File: src/rtl/rr_arb_mux.sv
// rr_arb_mux: N-channel valid/ready arbitrating mux, round-robin or fixed priority,
// packet-locked grant, one registered output beat per cycle tagged with its source channel.
`default_nettype none
module rr_arb_mux #(
  parameter int WIDTH    = 8,
  parameter int CHANNELS = 4,
  parameter int MODE     = 0,
  localparam int SEL_W   = (CHANNELS > 1) ? $clog2(CHANNELS) : 1
) (
  input  logic                      CLK,
  input  logic                      RESET,
  input  logic [CHANNELS*WIDTH-1:0] IN_DATA,
  input  logic [CHANNELS-1:0]       IN_VALID,
  input  logic [CHANNELS-1:0]       IN_LAST,
  output logic [CHANNELS-1:0]       IN_READY,
  output logic [WIDTH-1:0]          OUT_DATA,
  output logic                      OUT_VALID,
  output logic                      OUT_LAST,
  output logic [SEL_W-1:0]          OUT_CHAN,
  input  logic                      OUT_READY
);

  typedef enum logic {IDLE = 1'b0, LOCKED = 1'b1} state_t;

  state_t           state, state_nxt;
  logic [SEL_W-1:0] lock_chan, lock_chan_nxt;
  logic [SEL_W-1:0] ptr, ptr_nxt;
  logic [SEL_W-1:0] base, hi_idx, any_idx, grant;
  logic             found_hi, found_any, grant_ok;
  logic             load_en, sel_valid, sel_last, xfer;
  logic [WIDTH-1:0] sel_data;

  assign load_en = !OUT_VALID || OUT_READY;
  assign base    = (MODE == 1) ? '0 : ptr;

  // Downward scan leaves the lowest valid index at or above base in hi_idx,
  // and the lowest valid index overall in any_idx (the wrapped-around choice).
  always_comb begin
    hi_idx    = '0;
    any_idx   = '0;
    found_hi  = 1'b0;
    found_any = 1'b0;
    for (int i = CHANNELS - 1; i >= 0; i--) begin
      if (IN_VALID[i]) begin
        any_idx   = SEL_W'(i);
        found_any = 1'b1;
        if (i >= int'(base)) begin
          hi_idx   = SEL_W'(i);
          found_hi = 1'b1;
        end
      end
    end
  end

  always_comb begin
    if (state == LOCKED) begin
      grant    = lock_chan;
      grant_ok = 1'b1;
    end else begin
      grant    = found_hi ? hi_idx : any_idx;
      grant_ok = found_any;
    end
  end

  always_comb begin
    sel_valid = 1'b0;
    sel_last  = 1'b0;
    sel_data  = '0;
    IN_READY  = '0;
    for (int i = 0; i < CHANNELS; i++) begin
      if (grant == SEL_W'(i)) begin
        sel_valid   = IN_VALID[i];
        sel_last    = IN_LAST[i];
        sel_data    = IN_DATA[i*WIDTH +: WIDTH];
        IN_READY[i] = RESET && grant_ok && load_en;
      end
    end
  end

  assign xfer = grant_ok && sel_valid && load_en;

  always_comb begin
    state_nxt     = state;
    lock_chan_nxt = lock_chan;
    ptr_nxt       = ptr;
    if (xfer) begin
      if (state == IDLE && !sel_last) begin
        state_nxt     = LOCKED;
        lock_chan_nxt = grant;
      end else if (state == LOCKED && sel_last) begin
        state_nxt = IDLE;
      end
      if (MODE == 0 && sel_last) begin
        ptr_nxt = (grant == SEL_W'(CHANNELS - 1)) ? '0 : grant + 1'b1;
      end
    end
  end

  always_ff @(posedge CLK or negedge RESET) begin
    if (!RESET) begin
      state     <= IDLE;
      lock_chan <= '0;
      ptr       <= '0;
      OUT_VALID <= 1'b0;
      OUT_DATA  <= '0;
      OUT_LAST  <= 1'b0;
      OUT_CHAN  <= '0;
    end else begin
      state     <= state_nxt;
      lock_chan <= lock_chan_nxt;
      ptr       <= ptr_nxt;
      if (xfer) begin
        OUT_VALID <= 1'b1;
        OUT_DATA  <= sel_data;
        OUT_LAST  <= sel_last;
        OUT_CHAN  <= grant;
      end else if (load_en) begin
        OUT_VALID <= 1'b0;
      end
    end
  end

endmodule
`default_nettype wire
File: config.mk
export PLATFORM = asap7
export DESIGN_NAME = rr_arb_mux
export DESIGN_NICKNAME = d
export VERILOG_FILES = /design/src/rtl/rr_arb_mux.sv
export SDC_FILE = /design/constraint.sdc
export NUM_CORES = 1
export LEC_CHECK = 0
export ABC_CLOCK_PERIOD_IN_PS = 559
export BUFFER_PORTS_ARGS = -buffer_cell BUFx2_ASAP7_75t_R
export CORE_AREA = 1 1 7.7 7.9
export CORNER = BC
export CTS_BUF_LIST = BUFx16f_ASAP7_75t_R
export CTS_CLUSTER_DIAMETER = 25
export DETAILED_ROUTE_END_ITERATION = 7
export DIE_AREA = 0 0 8.7 8.9
export PLACE_DENSITY = 0.8
export REMOVE_ABC_BUFFERS = 1
export SETUP_SLACK_MARGIN = 5.0
export SYNTH_ARGS = -nofsm -noshare
export SYNTH_HDL_FRONTEND = slang
export SYNTH_SLANG_ARGS = --single-unit
File: constraint.sdc
# times in ps, capacitances in fF
create_clock -name CLK -period 559 [get_ports CLK]
set_input_delay 55.9 -clock CLK [delete_from_list [all_inputs] [get_ports CLK]]
set_output_delay 55.9 -clock CLK [all_outputs]
set_load 5 [all_outputs]
; Word level (Yosys, flattened, before mapping)
; Index checks and enable logic that the tools add are counted.
[totals]
ff_bits = 17
inputBits = 43
word_cells = 74
output_inout_bits = 16
[op_classes]
mux = 44
eq_ne = 3
bitwise = 1
reduce_logical = 15
order_cmp = 3
n_addsub = 1
[op_table]
columns = operator, count
row1 = two-way mux 8 bit, 4
row2 = two-way mux 1 bit, 27
row3 = two-way mux 2 bit, 13
row4 = logical AND 1 bit, 6
row5 = AND reduction 2 bit, 3
row6 = "equality test 2 bit, second input constant", 2
row7 = "greater-or-equal comparator 1 x 2 -> 1 bit, first input constant", 2
row8 = nonzero test 2 bit, 2
row9 = "adder 2 x 1 -> 2 bit, second input constant", 1
row10 = "equality test 2 x 1 -> 1 bit, second input constant", 1
row11 = "greater-or-equal comparator 2 bit, first input constant", 1
row12 = zero test 1 bit, 2
row13 = zero test 2 bit, 1
row14 = logical OR 1 bit, 1
row15 = NOT 1 bit, 1

; Longest topological paths before layout
; Gate-level depths: netlist (run 1).
[logic_depth]
depth_word = 18
depth_mapped = 10
ltp_nobuf = 8

; Worst setup path after synthesis (run 1)
; No wires, ideal clock.
[synth_timing]
path_type = in2out
start = in IN_VALID[0]
end = out IN_READY[0]
slack_ps = 304.1
n_path_buf = 2
path_stages = 6
arrival_time_ps = 199.0
required_time_ps = 503.1
path_cell_list = AO21x1 AND3x1 AO221x1 BUFx2 BUFx2 AND3x1
[synth_between]
elab_chain_len = 5
word_cells_on_any_way = 11
cone_classes = mux: 8 / reduce/logical: 3
[synth_lines]
columns = item, line
row1 = "start, declared", 13  ; input logic [CHANNELS-1:0] IN_VALID,
row2 = two-way mux 2 bit or two-way mux 1 bit (tied branches), 44  ; if (IN_VALID[i]) begin
row3 = two-way mux 2 bit or two-way mux 1 bit (tied branches), "60, 56"
row4 = two-way mux 2 bit or logical AND 1 bit (tied branches), "56, 75"
row5 = zero test 2 bit or logical AND 1 bit (tied branches), "71, 75"
row6 = two-way mux 1 bit *, 71  ; if (grant == SEL_W'(i)) begin
row7 = "end, declared", 15  ; output logic [CHANNELS-1:0] IN_READY,
; Mark *: on every way between the ends. The rest lies on a longest branch, timed or not.

; Worst setup path in the final report (run 1)
[layout_timing]
start = reg ptr[1], in the netlist base[1]
end = reg state
[layout_between]
elab_chain_len = 18
word_cells_on_any_way = 37
cone_classes = order compare: 3 / eq/ne: 3 / mux: 23 / reduce/logical: 8
[layout_lines]
columns = item, line
row1 = "start, declared", 27  ; logic [SEL_W-1:0] ptr, ptr_nxt;
row2 = "start signal, assigned", 111  ; ptr <= ptr_nxt;
row3 = greater-or-equal comparator 2 bit, 47  ; if (i >= int'(base)) begin
row4 = two-way mux 2 bit or two-way mux 1 bit (tied branches), 47
row5 = two-way mux 2 bit or two-way mux 1 bit (tied branches), 44
row6 = two-way mux 2 bit or two-way mux 1 bit (tied branches), 47
row7 = two-way mux 2 bit or two-way mux 1 bit (tied branches), 44
row8 = two-way mux 2 bit or two-way mux 1 bit (tied branches), 47
row9 = two-way mux 2 bit or two-way mux 1 bit (tied branches), 44
row10 = two-way mux 2 bit *, 60  ; grant = found_hi ? hi_idx : any_idx;
row11 = two-way mux 2 bit *, 56  ; if (state == LOCKED) begin
row12 = zero test 2 bit, 71
row13 = two-way mux 1 bit (4 in a row), 71
row14 = zero test 1 bit, 87  ; if (state == IDLE && !sel_last) begin
row15 = logical AND 1 bit, 87
row16 = nonzero test 2 bit (no line), --
row17 = AND reduction 2 bit (no line), --
row18 = "end signal, assigned", 109  ; state <= state_nxt;
row19 = "end, declared", 25  ; state_t state, state_nxt;
; Marks and branches as above.
; A chain may end at the register's enable or synchronous reset.

==> flow_summary_export.csv, run 1 <==
group,metric,value,unit
synthesis,synth_compound_area_share,28.7,%
floorplanning,rows,25,
worst_setup_path,required,574,ps
synthesis,synth_comb_area_leader,"compound AO/OA/AOI/OAI gates",
worst_setup_path,reg2reg_to,"state",
final_layout,finish.utilization,57.6,%
floorplanning,core_area,44.8,um^2
floorplanning,start_util,43.0,%
worst_setup_path,rr_worst_depth,8,
worst_setup_path,critPathCapture,"state",
grt,grt_pass1_vias,1555,
synthesis,ys_seq_area_share,33.4,%
routing,drtIter0Drc,22,
synthesis,synthSimpleGateAreaFrac,28.4,%
worst_setup_path,startpoint,"base[1]",
worst_setup_path,r2r_setup_slack,202,ps
final_layout,drive_above_1_share,52.9,%
grt,gr-total-overflow,0,
routing,antenna_left,0,
grt,grt_max_degree,24,
worst_setup_path,cp-end-kind,"flop",
sta,worst_slew_pin_slew,176,ps
synthesis,netlist.area_leader.share,33.4,%
cts,cts_setup_buffers,0,
sta,setup_viol,0,
routing,routed-via-count,1614,
worst_setup_path,path_class,"reg2reg",
routing,first_pass_iters,2,
sta,slew_headroom,45.1,%
routing,wl,405,um
placed_design,io_buffers,58,
sta,finalClockSkew,1.45,ps
final_layout,antenna_cells_inserted,0,
floorplanning,die-area,77.4,um^2
worst_setup_path,critPathArrivalTime,371,ps
worst_setup_path,start_kind,"flop",
final_layout,layout_common_cells,"58 x BUFx2, 30 x AND2x2, 17 x DFFASRHQNx1, 17 x TIEHIx1, 17 x AO21x1",
final_layout,synthToLayoutAreaGrowth,33.9,%
pwr,leakage,14.4,nW
cts,hold_buffers,0,
worst_setup_path,rr_startpoint,"base[1]",
floorplanning,ioPinCount,59,
grt,gr-usage-all-layers,6.88,%
pwr,peakVddDrop,0.00329,V
floorplanning,die_h,8.90,um
synthesis,synth-xor-area-share,0.832,%
sta,finalSetupTns,0,ps
final_layout,final_nets,269,
routing,vias_per_cell,5.87,
sta,layout_min_cycle_time,357,ps
synthesis,synthesis.area,19.3,um^2
sta,fin_crit_sh,63.8,%
synthesis,synth_area_leader_cell,"DFFASRHQNx1",
cts,cts_buffer_depth,2,
synthesis,netlist_top_cells_area,"DFFASRHQNx1 33%, AND2x2 14%, AO21x1 7.7%",
grt,grt_pass1_wl,673,um
worst_setup_path,crit_path_max_fanout,23,
cts,cts_made_buffers,3,
synthesis,avgSynthCellArea,0.123,um^2
sta,finalHoldViolCount,0,
cts,htreeDepth,1,
sta,finalMaxSlewViolations,0,
synthesis,ys_ff_latch,17,
synthesis,netlist_instances,157,
sta,rsz0062_at_grt,"false",
run,cap_viol_max_count,0,
cts,clkLatencyLatePin,29,ps
cts,cts_tree,"built",
final_layout,final_common_cell,"BUFx2",
placed_design,place_congestion,0.499,
synthesis,synth_fa_ha_area_share,0,%
cts,clk_pin_slew,8,ps
sta,timing.fmax,2800,MHz
routing,wl_per_cell,1.47,um
placed_design,hpwl,312,um
run_status,status,"complete, no violations",
floorplanning,die_x,8.70,um
cts,cts_resized,0,
cts,clkSinkCount,17,
routing,drc,0,
cts,cts-root-buf,"BUFx16f",
synthesis,yosys_warnings,1,
synthesis,synth_cell_type_count,32,
hold_path,hp-class,"in2async",
pwr,pwr_density_cell,18800,nW/um^2
==> through the flow <==
stage | cells | hold WS [ps] | setup WS (ps) | power (mW) | area [um^2]
finish | 275 | 34.2 | 202 | 0.486 | 25.8
global route | 275 | 35.2 | 190 | 0.504 | 25.8
CTS | 275 | 35.0 | 204 | 0.488 | 25.8
detailed placement | 271 | 40.5 | 198 | 0.419 | 24.8
global placement | 271 | 38.8 | 202 | 0.416 | 24.8
floorplan | 163 | 37.0 | 237 | 0.364 | 19.1
==> flip-flops by register name, indices dropped and copies added, names as in the netlist <==
register   count
OUT_DATA       8
OUT_CHAN       2
base           2
lock_chan      2
OUT_LAST       1
OUT_VALID      1
state          1
==> worst max-delay path: stages (launching register included) <==
cell and delay [ps]:
DFFASRHQNx1 60, OR2x2 26, OAI21x1 12, AOI221x1 81, AND2x2 40, OR3x2 31, NAND2x1 40, OR2x2 32
OA21x2 17
==> cell families (layout without fill, tap and decap cells) <==
| kind of cell | count (synthesis) | in the layout |
|---|---|---|
| simple gates | 60 | 60 |
| compound gates | 51 | 51 |
| buf+inv | 27 | 79 |
| flops | 17 | 17 |
| other cells | 1 | 17 |
| xor+xnor | 1 | 1 |
==> area by class of cell <==
class | count | area, um^2
Clock buffer | 3 | 0.962
Clock inverter | 1 | 0.0583
Fill cell | 249 | 19.0
Inverter | 17 | 0.758
Multi-Input combinational cell | 112 | 11.2
Sequential cell | 17 | 6.44
Tap cell | 50 | 1.46
Tie cell | 17 | 0.744
Timing Repair Buffer | 58 | 4.23
==> power breakdown <==
group	switching, mW	internal (mW)
registers	0.0177	0.0831
clock network	0.0197	0.0495
logic	0.162	0.153
total	0.200	0.286
==> layer usage <==
metal / wire (um) / vias up / track usage (%)
M5: 28 / 0 / 3.23
M1: - / 657 / -
M2: 141 / 806 / 13.9
M7: 0 / - / 0
M3: 176 / 123 / 12.9
M6: 0 / 0 / 0
M4: 58 / 28 / 3.81
==> worst min-delay path by stage <==
stage | to | start | depth (start not counted) | slack, ps
global route | OUT_VALID | RESET | 1 | 35
detailed placement | OUT_LAST | OUT_LAST | 1 | 40
floorplan | OUT_LAST | OUT_LAST | 1 | 37
CTS | OUT_VALID | RESET | 1 | 35
finish | OUT_CHAN[1] | RESET | 1 | 34
global placement | OUT_LAST | OUT_LAST | 1 | 39
==> synth_stat cells <==
library cell  number
AND4x1             2
OA21x2             5
AO21x1            17
AND3x1             7
AND2x2            30
XNOR2x2            1
TIEHIx1            1
NAND3x1            1
AO32x1             1
OAI21x1            5
AO21x2             5
AOI22x1            1
OR5x1              1
AO221x1            1
AO22x2             1
NOR2x1             1
OAI22x1            1
INVx1             16
AOI21x1            3
OR2x2              3
DFFASRHQNx1       17
OR3x1              8
INVx2              1
AO22x1             1
AND2x4             1
OR4x1              1
OA211x2            9
OR3x2              1
BUFx2              8
NAND2x1            4
AOI221x1           1
BUFx6f             2
No activity file was read; power rests on OpenSTA's default activity.
==> run 2, diff against run 1 <==
- ABC_CLOCK_PERIOD_IN_PS: 559 -> 340
- clock period: 559 -> 340 ps (I/O delays scaled with it)
==> flow_summary_export.csv, run 2 (synthesis results as in run 1) <==
group,metric,value,unit
run_status,status,"complete, no violations",
worst_setup_path,path_class,"reg2reg",
pwr,comb_power_share,65.4,%
worst_setup_path,critPathTopFamily,"compound AO/OA/AOI/OAI gates",
cts,cts_setup_buffers,0,
sta,finalClockSkew,1.21,ps
floorplanning,ioPinCount,59,
sta,finalSetupTns,0,ps
worst_setup_path,slowest_stage,"DFFASRHQNx1",
worst_setup_path,reg2reg_to,"base[0]",
grt,grt_pass1_wl,677,um
routing,routed-via-count,1637,
final_layout,synthToLayoutAreaGrowth,35.7,%
routing,first_pass_iters,2,
floorplanning,rows,25,
floorplanning,die_x,8.70,um
pwr,leakage,14.8,nW
final_layout,top_register,"OUT_DATA",
pwr,internal_power,476,uW
worst_setup_path,r2r_setup_slack,59,ps
sta,setup_viol,0,
cts,clkLatencyLatePin,28,ps
final_layout,drive_above_1_share,53.7,%
sta,worst_slew_pin_slew,65.9,ps
worst_setup_path,rr_worst_depth,8,
floorplanning,core_area,44.8,um^2
hold_path,hp-class,"in2async",
sta,rsz0062_at_grt,"false",
routing,vias_per_cell,5.87,
cts,cts_made_buffers,3,
routing,wl,426,um
cts,cts_resized,0,
pwr,p_total,809,uW
worst_setup_path,critPathMaxStageDelay,60,ps
floorplanning,start_util,43.0,%
pwr,p_sw,332,uW
cts,cts_buffer_depth,2,
pwr,netSwitchingFraction,41.1,%
grt,grt_pass1_vias,1592,
sta,fin_crit_sh,82.5,%
final_layout,final_common_cell,"BUFx2",
routing,wl_m2,150,um
worst_setup_path,timing.critical_path.mode_cell,"AO21x1",
sta,finalHoldViolCount,0,
sta,timing.fmax,3560,MHz
cts,hold_buffers,0,
routing,antenna_left,0,
grt,gr-usage-all-layers,6.85,%
routing,drc,0,
floorplanning,die_h,8.90,um
worst_setup_path,required,365,ps
cts,cts-root-buf,"BUFx16f",
final_layout,antenna_cells_inserted,0,
sta,slew_headroom,79.4,%
worst_setup_path,crit_buf_inv,0,
cts,clkSinkCount,17,
routing,wl_m4,52,um
final_layout,final_nets,273,
sta,finalMaxSlewViolations,0,
grt,gr-total-overflow,0,
final_layout,largest_reg_flops,8,
floorplanning,die-area,77.4,um^2
final_layout,layout_common_cells,"58 x BUFx2, 30 x AND2x2, 17 x DFFASRHQNx1, 17 x TIEHIx1, 17 x AO21x1",
routing,drtIter0Drc,29,
routing,dr_wl_m3,197,um
pwr,p_seq_share,20.5,%
placed_design,place_congestion,0.499,
sta,layout_min_cycle_time,281,ps
worst_setup_path,crit_chain,"AND2x2 > AO21x1 > AO22x1 > AO22x2 > OA211x2 > AO21x1 > OR2x2 > OA21x2",
worst_setup_path,cp-end-kind,"flop",
worst_setup_path,start_kind,"flop",
worst_setup_path,rr_startpoint,"base[1]",
worst_setup_path,critPathArrivalTime,305,ps
run,cap_viol_max_count,0,
cts,clk_pin_slew,8,ps
pwr,peakVddDrop,0.00656,V
routing,wl_per_cell,1.53,um
placed_design,io_buffers,58,
cts,cts_tree,"built",
final_layout,num-fill-cells,259,
pwr,pwr_density_cell,30900,nW/um^2
placed_design,hpwl,331,um
worst_setup_path,crit_path_max_fanout,16,
grt,grt_max_degree,23,
pwr,clock_power_share,14.0,%
cts,htreeDepth,1,
run 2: cell types whose count changed in the layout (fill, tap and decap cells not counted):
cell   before  now
BUFx3       0    4
run 2: final cells by class:
cell class                      instances  area, um^2  share of cell area, %
Inverter                               17       0.758                   2.90
Clock buffer                            3       0.962                   3.68
Timing Repair Buffer                   62        4.58                   17.5
Tie cell                               17       0.744                   2.84
Sequential cell                        17        6.44                   24.6
Multi-Input combinational cell        112        11.2                   42.6
Tap cell                               50        1.46                   5.57
Clock inverter                          1      0.0583                  0.223
run 2: how the worst max path moves through the flow:
stage	end	cells past startpoint	start	slack, ps
3_5_place_dp	base[0]	8	base[1]	63
6_report	base[0]	8	base[1]	59
4_1_cts	base[0]	8	base[1]	62
3_3_place_gp	base[0]	8	base[1]	67
2_1_floorplan	base[1]	8	base[1]	18
5_1_grt	base[0]	8	base[1]	54
run 2: power by group through the flow:
stage                     Combinational [mW]  Sequential, mW  Clock [mW]
after floorplan                        0.435           0.163           0
after global placement                 0.526           0.166           0
after detailed placement               0.530           0.167           0
after CTS                              0.531           0.166       0.114
after global routing                   0.550           0.168       0.116
final                                  0.529           0.166       0.114
run 2: worst register-to-register path, stage by stage (launching register included):
cell and delay [ps]:
DFFASRHQNx1 60, AND2x2 26, AO21x1 15, AO22x1 22, AO22x2 38, OA211x2 40, AO21x1 30, OR2x2 28
OA21x2 18
run 2: through the flow:
stage | hold slack, ps | worst slack (ps) | std cells | util [%] | area (um^2)
3_3_place_gp | 38.7 | 66.9 | 275 | 56.1 | 25.1
2_1_floorplan | 17.1 | 17.6 | 163 | - | 19.1
5_1_grt | 13.1 | 53.7 | 279 | 58.3 | 26.2
4_1_cts | 13.2 | 61.6 | 279 | 58.3 | 26.2
6_report | 12.4 | 59.4 | 279 | 58.3 | 26.2
3_5_place_dp | 38.7 | 63.2 | 275 | 56.1 | 25.1
run 2: layer usage:
layer / track usage, % / up-vias / share of wire [%]
M4: 3.70 / 29 / 12
M1: - / 665 / -
M7: 0 / - / 0
M3: 13.7 / 114 / 46
M2: 13.4 / 829 / 35
M6: 0 / 0 / 0
M5: 2.49 / 0 / 6.1
==> run 3, diff against run 2 <==
- ABC_CLOCK_PERIOD_IN_PS: 340 -> 290
- clock period: 340 -> 290 ps (I/O delays scaled with it)
==> flow_summary_export.csv, run 3 (synthesis results as in run 1) <==
group,metric,value,unit
cts,cts_resized,0,
worst_setup_path,critPathArrivalTime,286,ps
floorplanning,die-area,77.4,um^2
sta,setup_viol,0,
final_layout,final_common_cell,"BUFx2",
final_layout,drive_above_1_share,53.9,%
routing,wl,419,um
worst_setup_path,timing.critical_path.mode_cell,"AO21x1",
grt,gr-total-overflow,0,
cts,clk_pin_slew,8,ps
sta,layout_min_cycle_time,261,ps
final_layout,final_nets,274,
final_layout,antenna_cells_inserted,0,
sta,finalMaxSlewViolations,0,
placed_design,post_dp_cell_area,25.3,um^2
final_layout,synthToLayoutAreaGrowth,36.8,%
placed_design,io_buffers,58,
placed_design,dp_cells,276,
worst_setup_path,required,315,ps
grt,grt_pass1_vias,1629,
cts,cts_made_buffers,3,
routing,antenna_left,0,
final_layout,ff_latch_area,6.44,um^2
worst_setup_path,rr_startpoint,"base[1]",
final_layout,final_cells,280,
worst_setup_path,slowest_stage,"DFFASRHQNx1",
final_layout,largest_reg_flops,8,
floorplanning,die_h,8.90,um
pwr,leakage,15.0,nW
pwr,pwr_density_cell,36500,nW/um^2
worst_setup_path,path_class,"reg2reg",
routing,wl_m4,50,um
sta,worst_slew_pin_slew,57.5,ps
hold_path,hp-class,"in2async",
sta,worst_slack,29.3,ps
sta,fin_crit_sh,89.9,%
routing,routed-via-count,1672,
floorplanning,rows,25,
sta,finalSetupTns,0,ps
final_layout,num-fill-cells,260,
pwr,p_seq_share,20.3,%
cts,clkSinkCount,17,
pwr,netSwitchingFraction,40.8,%
final_layout,top_register,"OUT_DATA",
cts,hold_buffers,0,
routing,dr_wl_m3,189,um
worst_setup_path,start_kind,"flop",
cts,cts-root-buf,"BUFx16f",
placed_design,hpwl,334,um
worst_setup_path,rr_worst_depth,8,
sta,slew_headroom,82.0,%
routing,wl_m2,155,um
sta,finalHoldViolCount,0,
worst_setup_path,reg2reg_to,"base[0]",
grt,grt_pass1_wl,698,um
worst_setup_path,critPathMaxStageDelay,60,ps
grt,gr-usage-all-layers,7.04,%
sta,fin_hold_ws,7.18,ps
final_layout,design_area,26.4,um^2
final_layout,multiInputGateArea,11.2,um^2
worst_setup_path,crit_chain,"AND2x2 > AO21x1 > AO22x1 > AO22x2 > OA211x2 > AO21x1 > OR2x2 > OA21x2",
worst_setup_path,crit_path_max_fanout,8,
routing,drc,0,
pwr,comb_power_share,65.8,%
cts,cts_tree,"built",
routing,first_pass_iters,2,
placed_design,pre_cts_ws,30.5,ps
sta,finalClockSkew,1.34,ps
pwr,peakVddDrop,0.00659,V
pwr,internal_power,569,uW
run_status,status,"complete, no violations",
cts,cts_buffer_depth,2,
grt,grt_max_degree,23,
worst_setup_path,r2r_setup_slack,29,ps
cts,htreeDepth,1,
cts,clkLatencyLatePin,29,ps
run,cap_viol_max_count,0,
routing,drtIter0Drc,45,
floorplanning,ioPinCount,59,
worst_setup_path,cp-end-kind,"flop",
pwr,p_total,961,uW
routing,wl_per_cell,1.50,um
pwr,clock_power_share,13.9,%
sta,timing.fmax,3840,MHz
final_layout,finish.utilization,58.8,%
pwr,p_sw,392,uW
cts,cts_setup_buffers,0,
floorplanning,die_x,8.70,um
floorplanning,core_area,44.8,um^2
floorplanning,start_util,43.0,%
final_layout,layout_common_cells,"58 x BUFx2, 30 x AND2x2, 17 x DFFASRHQNx1, 17 x TIEHIx1, 17 x AO21x1",
sta,rsz0062_at_grt,"false",
routing,vias_per_cell,5.97,
placed_design,place_congestion,0.488,
[run 3: changes by cell type in the layout (fill, tap and decap cells not counted)]
cell    change
BUFx3       -1
BUFx6f      +2
[run 3: worst max-delay path by stage]
stage	slack, ps	startpoint	to	cells past startpoint
floorplan	-32	base[1]	base[1]	8
global placement	35	base[1]	base[0]	8
detailed placement	30	base[1]	base[0]	8
CTS	30	base[1]	base[0]	8
global route	22	base[0]	OUT_CHAN[0]	9
finish	29	base[1]	base[0]	8
[run 3: power by group through the flow]
stage | clock (mW) | sequential, mW | combinational [mW]
2_1_floorplan | 0 | 0.191 | 0.510
3_3_place_gp | 0 | 0.195 | 0.629
3_5_place_dp | 0 | 0.197 | 0.635
4_1_cts | 0.134 | 0.195 | 0.635
5_1_grt | 0.138 | 0.197 | 0.659
6_report | 0.134 | 0.195 | 0.633
[run 3: area by class of cell]
cell class | count | share of cell area [%]
clock inverters | 1 | 0.221
well taps | 50 | 5.53
flip-flops and latches | 17 | 24.4
repair buffers | 63 | 18.1
inverters | 17 | 2.88
multi-input cells | 112 | 42.3
clock buffers | 3 | 3.65
tie cells | 17 | 2.82
[run 3: routing by layer]
layer	global-route usage, %	share of wire (%)
M5	2.49	5.7
M4	3.65	12
M2	14.7	37
M3	13.5	45
M7	0	0
M6	0	0
[run 3: worst max-delay path, delay by kind of cell, from the launching register on]
family           cells  cell delay [ps]
AO/OA/AOI/OAI        6              142
flip-flops           1               60
AND/OR/NAND/NOR      2               53
